$ cat config.mk
export PLATFORM = asap7
export DESIGN_NAME = hcp_tx
export DESIGN_NICKNAME = d
export VERILOG_FILES = /design/src/rtl/tsmp_pkg.sv /design/src/rtl/hcp_tx_hdr_gen.sv /design/src/rtl/hcp_tx.sv
export SDC_FILE = /design/constraint.sdc
export NUM_CORES = 1
export LEC_CHECK = 0
export BUFFER_PORTS_ARGS = -buffer_cell BUFx2_ASAP7_75t_R
export CORE_UTILIZATION = 50
export CORNER = TC
export DETAILED_ROUTE_END_ITERATION = 12
export GPL_ROUTABILITY_DRIVEN = 0
export HOLD_SLACK_MARGIN = 15.0
export PLACE_DENSITY_LB_ADDON = 0.25
export SLEW_MARGIN = 20
export SYNTH_ARGS = -nofsm -noshare
export SYNTH_HDL_FRONTEND = slang
export SYNTH_SLANG_ARGS = --single-unit
$ cat constraint.sdc
# times in ps, capacitances in fF
create_clock -name i_clk -period 780 [get_ports i_clk]
set_clock_uncertainty 20 [all_clocks]
set_input_delay 156 -clock i_clk [delete_from_list [all_inputs] [get_ports i_clk]]
set_output_delay 156 -clock i_clk [all_outputs]
set_load 10 [all_outputs]
$ cat src/rtl/tsmp_pkg.sv
// rtl/tsmp_pkg.sv - shared TSMP packet types, header layout and transmitter state encodings
package tsmp_pkg;

    localparam logic [7:0] TSMP_TYPE_READ      = 8'h00;
    localparam logic [7:0] TSMP_TYPE_WRITE     = 8'h01;
    localparam logic [7:0] TSMP_TYPE_READ_RESP = 8'h02;
    localparam logic [7:0] TSMP_TYPE_CONFIG    = 8'h03;
    localparam logic [7:0] TSMP_TYPE_NONE      = 8'hFF;

    localparam int HDR_LENGTH = 24;

    localparam logic [4:0] HDR_TAG_OFS  = 5'd0;
    localparam logic [4:0] HDR_TYPE_OFS = 5'd1;
    localparam logic [4:0] HDR_NUM_OFS  = 5'd18;
    localparam logic [4:0] HDR_ADDR_OFS = 5'd23;

    typedef enum logic [2:0] {
        ST_IDLE = 3'd0,
        ST_HDR  = 3'd1,
        ST_RD   = 3'd2,
        ST_CAP  = 3'd3,
        ST_PAY  = 3'd4
    } tx_state_t;

endpackage

$ cat src/rtl/hcp_tx_hdr_gen.sv
// rtl/hcp_tx_hdr_gen.sv - combinational TSMP read-response header byte selector
module hcp_tx_hdr_gen
    import tsmp_pkg::*;
(
    input  logic [4:0] index,
    input  logic [7:0] tag,
    input  logic [5:0] num,
    input  logic [5:0] addr,
    output logic [8:0] hdr_byte
);

    // Bit 8 flags start-of-frame, so only the tag byte carries it.
    always_comb begin
        hdr_byte = '0;
        if (index == HDR_TAG_OFS) begin
            hdr_byte = {1'b1, tag};
        end else if (index == HDR_TYPE_OFS) begin
            hdr_byte = {1'b0, TSMP_TYPE_READ_RESP};
        end else if (index == HDR_NUM_OFS) begin
            hdr_byte = {3'b000, num};
        end else if (index == HDR_ADDR_OFS) begin
            hdr_byte = {3'b000, addr};
        end
    end

endmodule

$ cat src/rtl/hcp_tx.sv
// rtl/hcp_tx.sv - TSMP read-response transmitter: header then register-file words on a 9-bit byte stream
module hcp_tx
    import tsmp_pkg::*;
#(
    parameter int DATA_WIDTH = 9,
    parameter int ADDR_WIDTH = 6
) (
    input  logic                  i_clk,
    input  logic                  i_rst,
    input  logic                  i_req,
    input  logic [7:0]            iv_tag,
    input  logic [ADDR_WIDTH-1:0] iv_addr,
    input  logic [ADDR_WIDTH-1:0] iv_num,
    output logic                  o_busy,
    output logic                  o_done,
    output logic                  o_rd_en,
    output logic [ADDR_WIDTH-1:0] ov_rd_addr,
    input  logic [31:0]           iv_rd_data,
    output logic [DATA_WIDTH-1:0] ov_data,
    output logic                  o_data_wr,
    input  logic                  i_tx_ready
);

    tx_state_t             state;
    tx_state_t             state_nxt;
    logic [4:0]            byte_cnt;
    logic [1:0]            pay_idx;
    logic [7:0]            tag_r;
    logic [ADDR_WIDTH-1:0] addr_r;
    logic [ADDR_WIDTH-1:0] num_r;
    logic [31:0]           word_r;
    logic                  done_r;
    logic [8:0]            hdr_byte;
    logic [7:0]            pay_byte;
    logic                  accept;
    logic                  hdr_last;
    logic                  pay_last;
    logic                  frame_end;

    hcp_tx_hdr_gen u_hdr_gen (
        .index    (byte_cnt),
        .tag      (tag_r),
        .num      (num_r),
        .addr     (addr_r),
        .hdr_byte (hdr_byte)
    );

    assign accept    = o_data_wr & i_tx_ready;
    assign hdr_last  = (state == ST_HDR) && (byte_cnt == 5'(HDR_LENGTH - 1));
    assign pay_last  = (state == ST_PAY) && (pay_idx == 2'd3);
    // num_r already counts down in CAP, so zero here means no words remain.
    assign frame_end = accept && (hdr_last || pay_last) && (num_r == '0);

    always_ff @(posedge i_clk or posedge i_rst) begin
        if (i_rst) begin
            state <= ST_IDLE;
        end else begin
            state <= state_nxt;
        end
    end

    always_comb begin
        state_nxt = state;
        case (state)
            ST_IDLE: if (i_req) state_nxt = ST_HDR;
            ST_HDR:  if (accept && hdr_last) state_nxt = (num_r == '0) ? ST_IDLE : ST_RD;
            ST_RD:   state_nxt = ST_CAP;
            ST_CAP:  state_nxt = ST_PAY;
            ST_PAY:  if (accept && pay_last) state_nxt = (num_r == '0) ? ST_IDLE : ST_RD;
            default: state_nxt = ST_IDLE;
        endcase
    end

    always_ff @(posedge i_clk or posedge i_rst) begin
        if (i_rst) begin
            byte_cnt <= '0;
            pay_idx  <= '0;
            tag_r    <= '0;
            addr_r   <= '0;
            num_r    <= '0;
            word_r   <= '0;
            done_r   <= 1'b0;
        end else begin
            done_r <= frame_end;
            case (state)
                ST_IDLE: begin
                    if (i_req) begin
                        tag_r    <= iv_tag;
                        addr_r   <= iv_addr;
                        num_r    <= iv_num;
                        byte_cnt <= '0;
                    end
                end
                ST_HDR: begin
                    if (accept) byte_cnt <= byte_cnt + 5'd1;
                end
                ST_CAP: begin
                    word_r  <= iv_rd_data;
                    addr_r  <= addr_r + 1'b1;
                    num_r   <= num_r - 1'b1;
                    pay_idx <= '0;
                end
                ST_PAY: begin
                    if (accept) pay_idx <= pay_idx + 2'd1;
                end
                default: ;
            endcase
        end
    end

    always_comb begin
        case (pay_idx)
            2'd0:    pay_byte = word_r[31:24];
            2'd1:    pay_byte = word_r[23:16];
            2'd2:    pay_byte = word_r[15:8];
            default: pay_byte = word_r[7:0];
        endcase
    end

    always_comb begin
        o_busy     = (state != ST_IDLE);
        o_rd_en    = (state == ST_RD);
        ov_rd_addr = addr_r;
        o_data_wr  = (state == ST_HDR) || (state == ST_PAY);
        o_done     = done_r;
        ov_data    = '0;
        if (state == ST_HDR) begin
            ov_data = DATA_WIDTH'(hdr_byte);
        end else if (state == ST_PAY) begin
            ov_data = DATA_WIDTH'({1'b0, pay_byte});
        end
    end

endmodule

==> key figures, run 1 <==
Status
  – Outcome: finished, final reports clean

Floorplan
  – Die W: 12.2 um
  – Die Ht: 12.2 um
  – Core area: 101 sq um
  – Num ports: 75
  – Full die area: 149 sq um
  – Row cnt: 37
  – Starting Density: 0.512

Logic synthesis
  – Sequential area share after synthesis: 0.460
  – Post-synth top flop: DFFASRHQNx1
  – Syn avg cell area: 0.142 sq um
  – Post-synthesis register bit count: 63
  – Post-Syn Area: 51.9 sq um
  – Synthesized instance count: 367
  – Netlist cell types: 32
  – Warnings from Yosys: 1
  – Ys async rst share: 1.00

Setup path
  – Reg-to-reg setup timing slack: 371 ps
  – RR Endpoint: word_r[2]
  – WP buf/inv: 3
  – CP cell instances: BUFx6f, BUFx6f, NAND2x1, OA211x2, AO21x1, AO32x1, BUFx2
  – Cells on worst reg2reg path: 5
  – WP depth: 7
  – CP startpoint kind: register
  – Crit. End Element: output pin
  – CP Max Fanout: 12
  – Top cell family by delay on the critical path: flip-flops
  – Critical Path Source: pay_idx[1]
  – Critical path's largest stage delay: 105 ps
  – Worst path most repeated cell: BUFx6f
  – RR Startpoint: state[2]
  – End of the critical path: ov_data[7]
  – Max stage delay cell, worst path: DFFASRHQNx1
  – Req. time, crit path: 604 ps
  – WS Path Type: reg -> out
  – WP data arrival: 373 ps

Clocking
  – Hold-fix buffers at CTS: 0
  – CTS tree: built
  – Post-cts resize count: 0
  – Clock Pin Slew Worst Setup and Hold Paths: 32 ps
  – H-tree depth: 3
  – Worst-Skew Late Latency: 63 ps
  – CTS Buffer Depth: 2
  – Total CTS buffers: 9
  – CTS Root Cell: BUFx2
  – Setup Fix Bufs, Post-CTS: 0
  – Clock Sinks: 63

Cells and area
  – Share of cells above drive strength 1: 0.431
  – Area Overhead vs Synth: 20.3%
  – Antenna Cells: 0
  – Fin nets: 550
  – Post-Layout Cell Count: 573

Drt
  – Wire per inst: 1.90 um
  – Antenna Violating Nets Remaining: 0
  – DR pass1 iterations: 4
  – Initial drt markers: 140
  – DR vias/cell: 6.72
  – Detailed Route WL: 1090 um
  – Drc violations: 0
  – Detailed-route via count: 3851

Timing
  – Hold WS: 50.1 ps
  – Max-slew violations: 0
  – Worst Max-Slew Pin Slew: 242 ps
  – Worst rel slew slack: 0.243
  – RSZ-0062 raised after global routing: false
  – Fmax: 1820 MHz
  – Setup slack after layout: 231 ps
  – Min cycle time layout: 549 ps
  – Hold Vio Cnt, Final: 0
  – Final worst-path cycle share: 0.704
  – Sum Neg Setup Slack: 0 ps
  – Final setup violation count: 0

Pwr
  – Total Power: 0.000613 W
  – PwrDens: 9820 mW/mm^2
  – Peak supply drop: 3740 uV
  – Leakage power: 43.1 nW

GRT
  – Global-route usage over all layers: 0.0918
  – Number of global-route vias before repair: 3575
  – Largest net degree at the start of global routing: 64
  – First-pass GRT wire length: 1740 um
  – Total global routing overflow: 0

Hold path
  – Hold WC Path Type: reg -> reg

Place
  – Setup slack after placement: 272 ps
  – Placed cell count: 555
  – Input/output buffers: 74
  – HPWL after detailed placement: 795 um

Job
  – Max Cap Violations: 0
worst register-to-register path, delay by kind of cell (launching register included):
family	cells	stage delay, ps
DFF	1	105
and+or+nand+nor	2	137
AOI/OAI and AO/OA	1	22
buffers and inverters	2	107
synth_stat cells (3+ instances only):
cell / number / area [sq um]
NAND2x1: 36 / 3.15
OR2x2: 30 / 2.62
OA211x2: 19 / 2.22
OA21x2: 46 / 4.69
OAI21x1: 12 / 1.40
BUFx3: 3 / 0.262
AND3x1: 10 / 0.875
AND2x2: 10 / 0.875
BUFx2: 19 / 1.39
AO21x1: 20 / 1.75
AND4x1: 4 / 0.408
DFFASRHQNx1: 63 / 23.9
AO222x2: 8 / 1.40
OR3x1: 7 / 0.612
NOR2x1: 3 / 0.262
AO221x1: 3 / 0.437
AO32x1: 7 / 0.816
INVx1: 45 / 1.97
power breakdown:
group          switching [W]   total, W  internal (W)  leakage (nW)
Combinational       0.000187   0.000339      0.000152          29.8
Clock              0.0000342  0.0000709     0.0000367          2.09
Sequential         0.0000433   0.000203      0.000160          11.3
registers in the layout, summed over array words and instances, names as in the netlist:
name / count
byte_cnt: 5
num_r: 6
o_done: 1
ov_rd_addr: 6
pay_idx: 2
state: 3
tag_r: 8
word_r: 32
metrics by stage:
step | cell area [sq um] | utilization
global route | 62.5 | 0.616
detailed placement | 60.4 | 0.596
CTS | 62.2 | 0.613
floorplan | 54.6 | -
finish | 62.5 | 0.616
global placement | 60.4 | 0.596
how the worst min path moves through the flow:
stage	to	startpoint	slack, ps	cells past startpoint
after floorplan	word_r[14]	word_r[14]	48	2
after global placement	word_r[23]	word_r[23]	52	2
after detailed placement	word_r[23]	word_r[23]	52	2
after CTS	word_r[23]	word_r[23]	50	2
after global routing	word_r[22]	word_r[22]	52	2
final	word_r[23]	word_r[23]	50	2
placed cells by master (no fill, tap or decap), types with 3 or more instances in the layout:
cell type    instances
OA21x2              46
OA211x2             19
INVx1               44
AO32x1               7
INVx2                3
BUFx2               84
TIEHIx1             63
AO222x2              8
AND4x1               4
NAND2x1             36
OAI21x1             12
AND2x2              10
OR2x2               30
NOR2x1               3
AO221x1              3
DFFASRHQNx1         63
OR3x1                7
BUFx8                3
AND3x1              10
AO21x1              20
area by class of cell:
cell class              count  area [sq um]
clock inverters             1        0.0729
tie cells                  63          2.76
well taps                  74          2.16
repair buffers             78          5.86
multi-input cells         232          24.0
clock buffers              15          1.66
inverters                  47          2.10
fillers                   574          38.9
flip-flops and latches     63          23.9
per-layer routing:
metal | GRT usage | wire length, um | vias to the layer above
M1 | - | - | 1453
M2 | 0.230 | 420 | 2099
M3 | 0.163 | 505 | 246
M4 | 0.0275 | 111 | 53
M5 | 0.0351 | 51 | 0
M6 | 0 | 0 | 0
M7 | 0 | 0 | -
logic make-up (layout without fill, tap and decap cells):
logic type	Yosys count	after routing	share of synthesized area
flip-flops	63	63	0.460
AO/OA/AOI/OAI	122	122	0.266
buffers and inverters	71	141	0.0775
XOR/XNOR	2	2	0.00618
other	1	63	0.000842
AND/OR/NAND/NOR	108	108	0.189
Note: power is estimated with default switching activity, not from simulation.
==> inputs of run 2 (changes only) <==
==> constraint.sdc (replaced) <==
# times in ps, capacitances in fF
create_clock -name i_clk -period 475 [get_ports i_clk]
set_clock_uncertainty 20 [all_clocks]
set_input_delay 95 -clock i_clk [delete_from_list [all_inputs] [get_ports i_clk]]
set_output_delay 95 -clock i_clk [all_outputs]
set_load 10 [all_outputs]
==> run 2 against run 1 <==
- global-route usage up 0.058 points
- non-clock buffer count up 7
- sequential share of layout area down 0.28 points
- setup slack worse by 200 ps
- routed wire length up 1.5%
- via count up 3.1%
- register-to-register slack worse by 240 ps
- first-iteration DRC count down 48%
- critical path type unchanged
- largest power group unchanged
==> key figures, run 2 (synthesis results as in run 1) <==
Setup path
  – Reg-to-reg setup timing slack: 129 ps (-242 ps)
  – WP buf/inv: 1 (-2)
  – WP data arrival: 334 ps (-39 ps)
  – CP Max Fanout: 9 (-3)
  – Critical path's largest stage delay: 80 ps (-24 ps)
  – Crit. End Element: output pin
  – Critical Path Source: byte_cnt[0]
  – Req. time, crit path: 360 ps (-244 ps)
  – WS Path Type: reg -> out
  – Cells on worst reg2reg path: 5 (unchanged)
  – Max stage delay cell, worst path: DFFASRHQNx1
  – CP startpoint kind: register
  – RR Endpoint: num_r[4]
  – Top cell family by delay on the critical path: simple AND/OR/NAND/NOR gates
  – RR Startpoint: state[0]
  – End of the critical path: ov_data[0]
  – WP depth: 5 (-2)
  – CP cell instances: OR3x1, NOR3x1, AO222x2, AO21x1, BUFx2

Floorplan
  – Die Ht: 12.2 um (unchanged)
  – Num ports: 75 (unchanged)
  – Die W: 12.2 um (unchanged)
  – Full die area: 149 sq um (unchanged)
  – Row cnt: 37 (unchanged)
  – Core area: 101 sq um (unchanged)
  – Starting Density: 0.512 (unchanged)

Place
  – Input/output buffers: 74 (unchanged)
  – HPWL after detailed placement: 820 um (+3.2%)

Pwr
  – Leakage power: 43.8 nW (+1.6%)
  – Pint: 0.000576 W (+65%)
  – Peak supply drop: 7260 uV (+94%)
  – Share of power burned in registers: 0.313 (-0.018)
  – Logic pwr share: 0.577 (+0.023)
  – PwrDens: 16100 mW/mm^2 (+64%)
  – Clk network pwr share: 0.110 (-0.006)
  – Sw Share: 0.432 (+0.00112)
  – Psw: 0.000439 W (+66%)

Clocking
  – Hold-fix buffers at CTS: 0 (unchanged)
  – Total CTS buffers: 9 (unchanged)
  – Worst-Skew Late Latency: 64 ps (+2 ps)
  – CTS Buffer Depth: 2 (unchanged)
  – H-tree depth: 3 (unchanged)
  – CTS tree: built
  – Post-cts resize count: 0 (unchanged)
  – Clock Pin Slew Worst Setup and Hold Paths: 32 ps (about the same)
  – Clock Sinks: 63 (unchanged)
  – CTS Root Cell: BUFx2

Timing
  – Worst rel slew slack: 0.400 (+0.157)
  – Max-slew violations: 0 (unchanged)
  – Sum Neg Setup Slack: 0 ps (unchanged)
  – Fmax: 2230 MHz
  – Worst Max-Slew Pin Slew: 192 ps (-50.2 ps)
  – RSZ-0062 raised after global routing: false
  – Min cycle time layout: 449 ps
  – Hold Vio Cnt, Final: 0 (unchanged)
  – Final worst-path cycle share: 0.944
  – Final setup violation count: 0 (unchanged)

Hold path
  – Hold path start: iv_tag[1]
  – Hold WC Path Type: in -> reg

Drt
  – Antenna Violating Nets Remaining: 0 (unchanged)
  – Drc violations: 0 (unchanged)
  – DR pass1 iterations: 4 (unchanged)
  – Detailed-route via count: 3969 (+3.1%)
  – Detailed Route WL: 1100 um (+1.5%)
  – DR vias/cell: 6.84 (+1.8%)
  – Initial drt markers: 73 (-48%)
  – Wire per inst: 1.90 um (+0.25%)

Cells and area
  – Fin nets: 557 (+1.3%)
  – Antenna Cells: 0 (unchanged)
  – Filler instances: 582 (+1.4%)
  – Share of cells above drive strength 1: 0.439 (+0.00787)
  – Leading cell type in the layout, fill and taps excluded: BUFx2
  – Max FFs per register: 32 (unchanged)
  – Area Overhead vs Synth: 21.2%
  – Fin util: 0.621 (+0.00460)
  – Top Registers: word_r x32, tag_r x8
  – Most flops, register: word_r
  – Commonest non-fill, non-tap cells in the layout: BUFx2 (85), DFFASRHQNx1 (63), TIEHIx1 (63)

GRT
  – Largest net degree at the start of global routing: 51 (-20%)
  – Global-route usage over all layers: 0.0924 (+0.000576)
  – Total global routing overflow: 0 (unchanged)
  – First-pass GRT wire length: 1760 um (+1.2%)
  – Number of global-route vias before repair: 3644 (+1.9%)

Status
  – Outcome: finished, final reports clean

Job
  – Max Cap Violations: 0 (unchanged)
## run 2: cell types whose count changed in the layout (fill, tap and decap cells not counted)
| cell | delta |
|---|---|
| BUFx3 | +8 |
| BUFx2 | +1 |
| BUFx6f | -1 |
| BUFx8 | -1 |
| INVx3 | -1 |
| INVx4 | +1 |
## run 2: routing by layer
layer  wire [um]  global-route usage  vias up  part of all wire
M5            55              0.0362        0             0.050
M6             0                   0        0                 0
M2           392               0.219     2126              0.36
M3           504               0.170      317              0.46
M1             -                   -     1467                 -
M4           151              0.0331       59              0.14
M7             0                   0        -                 0
## run 2: through the flow
step | instances | instance area [sq um] | power [W] | setup slack, ps | hold slack (ps)
2_1_floorplan | 429 | 54.6 | 0.000824 | 109 | 48.3
3_3_place_gp | 560 | 60.9 | 0.000892 | 87.5 | 51.5
3_5_place_dp | 560 | 60.9 | 0.000897 | 83.3 | 52.4
4_1_cts | 576 | 62.5 | 0.00101 | 8.12 | 26.5
5_1_grt | 580 | 62.9 | 0.00105 | 17.4 | 21.0
6_report | 580 | 62.9 | 0.00102 | 26.5 | 27.3
## run 2: cell type report
| cell class | count | area [sq um] | share of cell area |
|---|---|---|---|
| Multi-Input combinational cell | 232 | 24.0 | 0.381 |
| Sequential cell | 63 | 23.9 | 0.379 |
| Timing Repair Buffer | 85 | 6.42 | 0.102 |
| Tie cell | 63 | 2.76 | 0.0438 |
| Tap cell | 74 | 2.16 | 0.0343 |
| Inverter | 47 | 2.10 | 0.0334 |
| Clock buffer | 15 | 1.56 | 0.0248 |
| Clock inverter | 1 | 0.0875 | 0.00139 |
## run 2: power by group through the flow
stage                     Combinational, W  Clock, W  Sequential [W]
final                             0.000586  0.000112        0.000317
after global routing              0.000608  0.000118        0.000322
after CTS                         0.000570  0.000113        0.000323
after detailed placement          0.000568         0        0.000329
after global placement            0.000566         0        0.000327
after floorplan                   0.000509         0        0.000315
## run 2: timing repair
action | in CTS | in global routing
endpoints found under the hold margin | 0 | 0
setup buffers | 0 | 4
setup endpoints to repair | 0 | 8
## run 2: worst register-to-register path, delay by kind of cell, from the launching register on
kind,cells,stage delay (ps)
and+or+nand+nor,2,160
DFF,1,61
buffers and inverters,2,67
AOI/OAI and AO/OA,1,21
## run 2: worst min path at each step
stage	endpoint	slack, ps	depth (start not counted)
floorplan	word_r[14]	48	2
global placement	word_r[14]	51	2
detailed placement	word_r[15]	52	2
CTS	word_r[21]	27	2
global route	word_r[21]	21	2
finish	tag_r[1]	27	2
==> inputs of run 3 (changes only) <==
==> constraint.sdc (replaced) <==
# times in ps, capacitances in fF
create_clock -name i_clk -period 475 [get_ports i_clk]
set_clock_uncertainty 20 [all_clocks]
set_input_delay 95 -clock i_clk [delete_from_list [all_inputs] [get_ports i_clk]]
set_output_delay 95 -clock i_clk [all_outputs]
set_load 2 [all_outputs]
==> run 3 against run 2 <==
- cell count shrank 0.69%
- via count shrank 2.4%
- final area is 0.46% lower
- core utilization decreased by 0.29 points
- setup slack got worse by 5.4 ps
- combinational power down 18%
- global-route usage grew 0.081 points
- clock-buffer cell count fell by 1
- sequential power is 3% higher
- critical path type unchanged
==> key figures, run 3 (synthesis results as in run 1) <==
Status
  – Outcome: finished, final reports clean

Clocking
  – Worst-Skew Late Latency: 63 ps (about the same)
  – CTS tree: built
  – Post-cts resize count: 0 (unchanged)
  – CTS Root Cell: BUFx2
  – Hold-fix buffers at CTS: 0 (unchanged)
  – Total CTS buffers: 9 (unchanged)
  – H-tree depth: 3 (unchanged)
  – CTS Buffer Depth: 2 (unchanged)
  – Clock Pin Slew Worst Setup and Hold Paths: 33 ps (about the same)
  – Clock Sinks: 63 (unchanged)
  – Setup Fix Bufs, Post-CTS: 0 (unchanged)

Pwr
  – Clk network pwr share: 0.122 (+0.012)
  – Total Power: 0.000917 W (-9.6%)
  – Peak supply drop: 4650 uV (-36%)
  – Logic pwr share: 0.523 (-0.054)
  – Pint: 0.000570 W (-1.0%)
  – Sw Share: 0.378 (-0.0540)
  – Psw: 0.000347 W (-21%)
  – Share of power burned in registers: 0.355 (+0.042)
  – Leakage power: 43.4 nW (-0.90%)
  – PwrDens: 14600 mW/mm^2 (-9.2%)

GRT
  – First-pass GRT wire length: 1760 um (+0.23%)
  – Number of global-route vias before repair: 3660 (+0.44%)
  – Total global routing overflow: 0 (unchanged)
  – Global-route usage over all layers: 0.0932 (+0.000807)
  – Largest net degree at the start of global routing: 44 (-14%)

Floorplan
  – Num ports: 75 (unchanged)
  – Die W: 12.2 um (unchanged)
  – Core area: 101 sq um (unchanged)
  – Starting Density: 0.512 (unchanged)
  – Die Ht: 12.2 um (unchanged)
  – Full die area: 149 sq um (unchanged)
  – Row cnt: 37 (unchanged)

Setup path
  – Top cell family by delay on the critical path: compound AO/OA/AOI/OAI gates
  – Cells on worst reg2reg path: 6 (+1)
  – WS Path Type: reg -> out
  – Critical Path Source: pay_idx[0]
  – CP cell instances: INVx1, OA211x2, AO21x1, AO32x1, BUFx2
  – RR Endpoint: pay_idx[1]
  – Req. time, crit path: 360 ps (about the same)
  – WP depth: 5 (unchanged)
  – Critical path's largest stage delay: 94 ps (+13 ps)
  – WP data arrival: 339 ps (+5 ps)
  – Reg-to-reg setup timing slack: 136 ps (+8 ps)
  – RR Startpoint: state[0]
  – CP startpoint kind: register
  – End of the critical path: ov_data[7]
  – WP buf/inv: 2 (+1)
  – CP Max Fanout: 12 (+3)
  – Crit. End Element: output pin
  – Max stage delay cell, worst path: DFFASRHQNx1

Cells and area
  – Fin util: 0.618 (-0.00288)
  – Top Registers: word_r x32, tag_r x8
  – Area Overhead vs Synth: 20.6%
  – Share of cells above drive strength 1: 0.434 (-0.00447)
  – Commonest non-fill, non-tap cells in the layout: BUFx2 (84), DFFASRHQNx1 (63), TIEHIx1 (63)
  – Max FFs per register: 32 (unchanged)
  – Leading cell type in the layout, fill and taps excluded: BUFx2
  – Fin nets: 554 (-0.54%)
  – Most flops, register: word_r
  – Antenna Cells: 0 (unchanged)
  – Post-route cell area: 62.7 sq um (-0.46%)

Timing
  – Min cycle time layout: 454 ps (+5.41 ps)
  – Fmax: 2200 MHz (-1.2%)
  – Max-slew violations: 0 (unchanged)
  – Sum Neg Setup Slack: 0 ps (unchanged)
  – RSZ-0062 raised after global routing: false
  – Worst Max-Slew Pin Slew: 180 ps (-11.6 ps)
  – Worst rel slew slack: 0.437 (+0.0361)
  – Final setup violation count: 0 (unchanged)
  – Final worst-path cycle share: 0.956 (+0.0114)
  – Hold Vio Cnt, Final: 0 (unchanged)

Drt
  – Antenna Violating Nets Remaining: 0 (unchanged)
  – Wire per inst: 1.91 um (+0.15%)
  – DR pass1 iterations: 4 (unchanged)
  – M4 wire length: 118 um (-22%)
  – Detailed Route WL: 1100 um (-0.54%)
  – DR vias/cell: 6.73 (-1.7%)
  – Drc violations: 0 (unchanged)
  – Wl on M2: 409 um (+4.3%)
  – Initial drt markers: 70 (-4.1%)
  – M3 routed WL: 509 um (+0.99%)
  – Detailed-route via count: 3875 (-2.4%)

Place
  – HPWL after detailed placement: 836 um (+2.0%)
  – Input/output buffers: 74 (unchanged)
  – Post-DP Area: 61.0 sq um (+0.24%)

Job
  – Max Cap Violations: 0 (unchanged)

Hold path
  – Hold WC Path Type: in -> reg
## run 3: power by group through the flow
stage	Sequential, W	Clock [W]	Combinational, W
4_1_cts	0.000326	0.000113	0.000479
3_5_place_dp	0.000331	0	0.000478
2_1_floorplan	0.000315	0	0.000421
6_report	0.000326	0.000112	0.000479
5_1_grt	0.000331	0.000119	0.000503
3_3_place_gp	0.000330	0	0.000475
## run 3: routing by layer
metal | up-vias | GRT usage
M7 | - | 0
M6 | 0 | 0
M5 | 2 | 0.0442
M4 | 61 | 0.0249
M3 | 273 | 0.171
M2 | 2079 | 0.222
M1 | 1460 | -
## run 3: worst min-delay path by stage
| stage | startpoint | to | slack (ps) | cells past startpoint |
|---|---|---|---|---|
| 3_5_place_dp | word_r[14] | word_r[14] | 53 | 2 |
| 2_1_floorplan | word_r[14] | word_r[14] | 48 | 2 |
| 3_3_place_gp | word_r[14] | word_r[14] | 52 | 2 |
| 4_1_cts | iv_rd_data[20] | word_r[20] | 26 | 2 |
| 6_report | iv_rd_data[28] | word_r[28] | 28 | 2 |
| 5_1_grt | iv_rd_data[24] | word_r[24] | 20 | 2 |
## run 3: area by class of cell
cell class / instances / area, sq um
timing repair buffer: 82 / 6.15
tie: 63 / 2.76
clock buffer: 14 / 1.55
inverter: 47 / 2.10
tap: 74 / 2.16
clock inverter: 1 / 0.0729
fill: 584 / 38.8
sequential: 63 / 23.9
multi-input combinational: 232 / 24.0
## run 3: per-stage QoR
stage	instances	setup WS [ps]	hold WS, ps
after floorplan	429	141	48.3
after CTS	576	23.0	26.0
after global routing	576	6.42	19.7
final	576	21.1	27.8
after global placement	561	105	52.3
after detailed placement	561	99.2	52.7
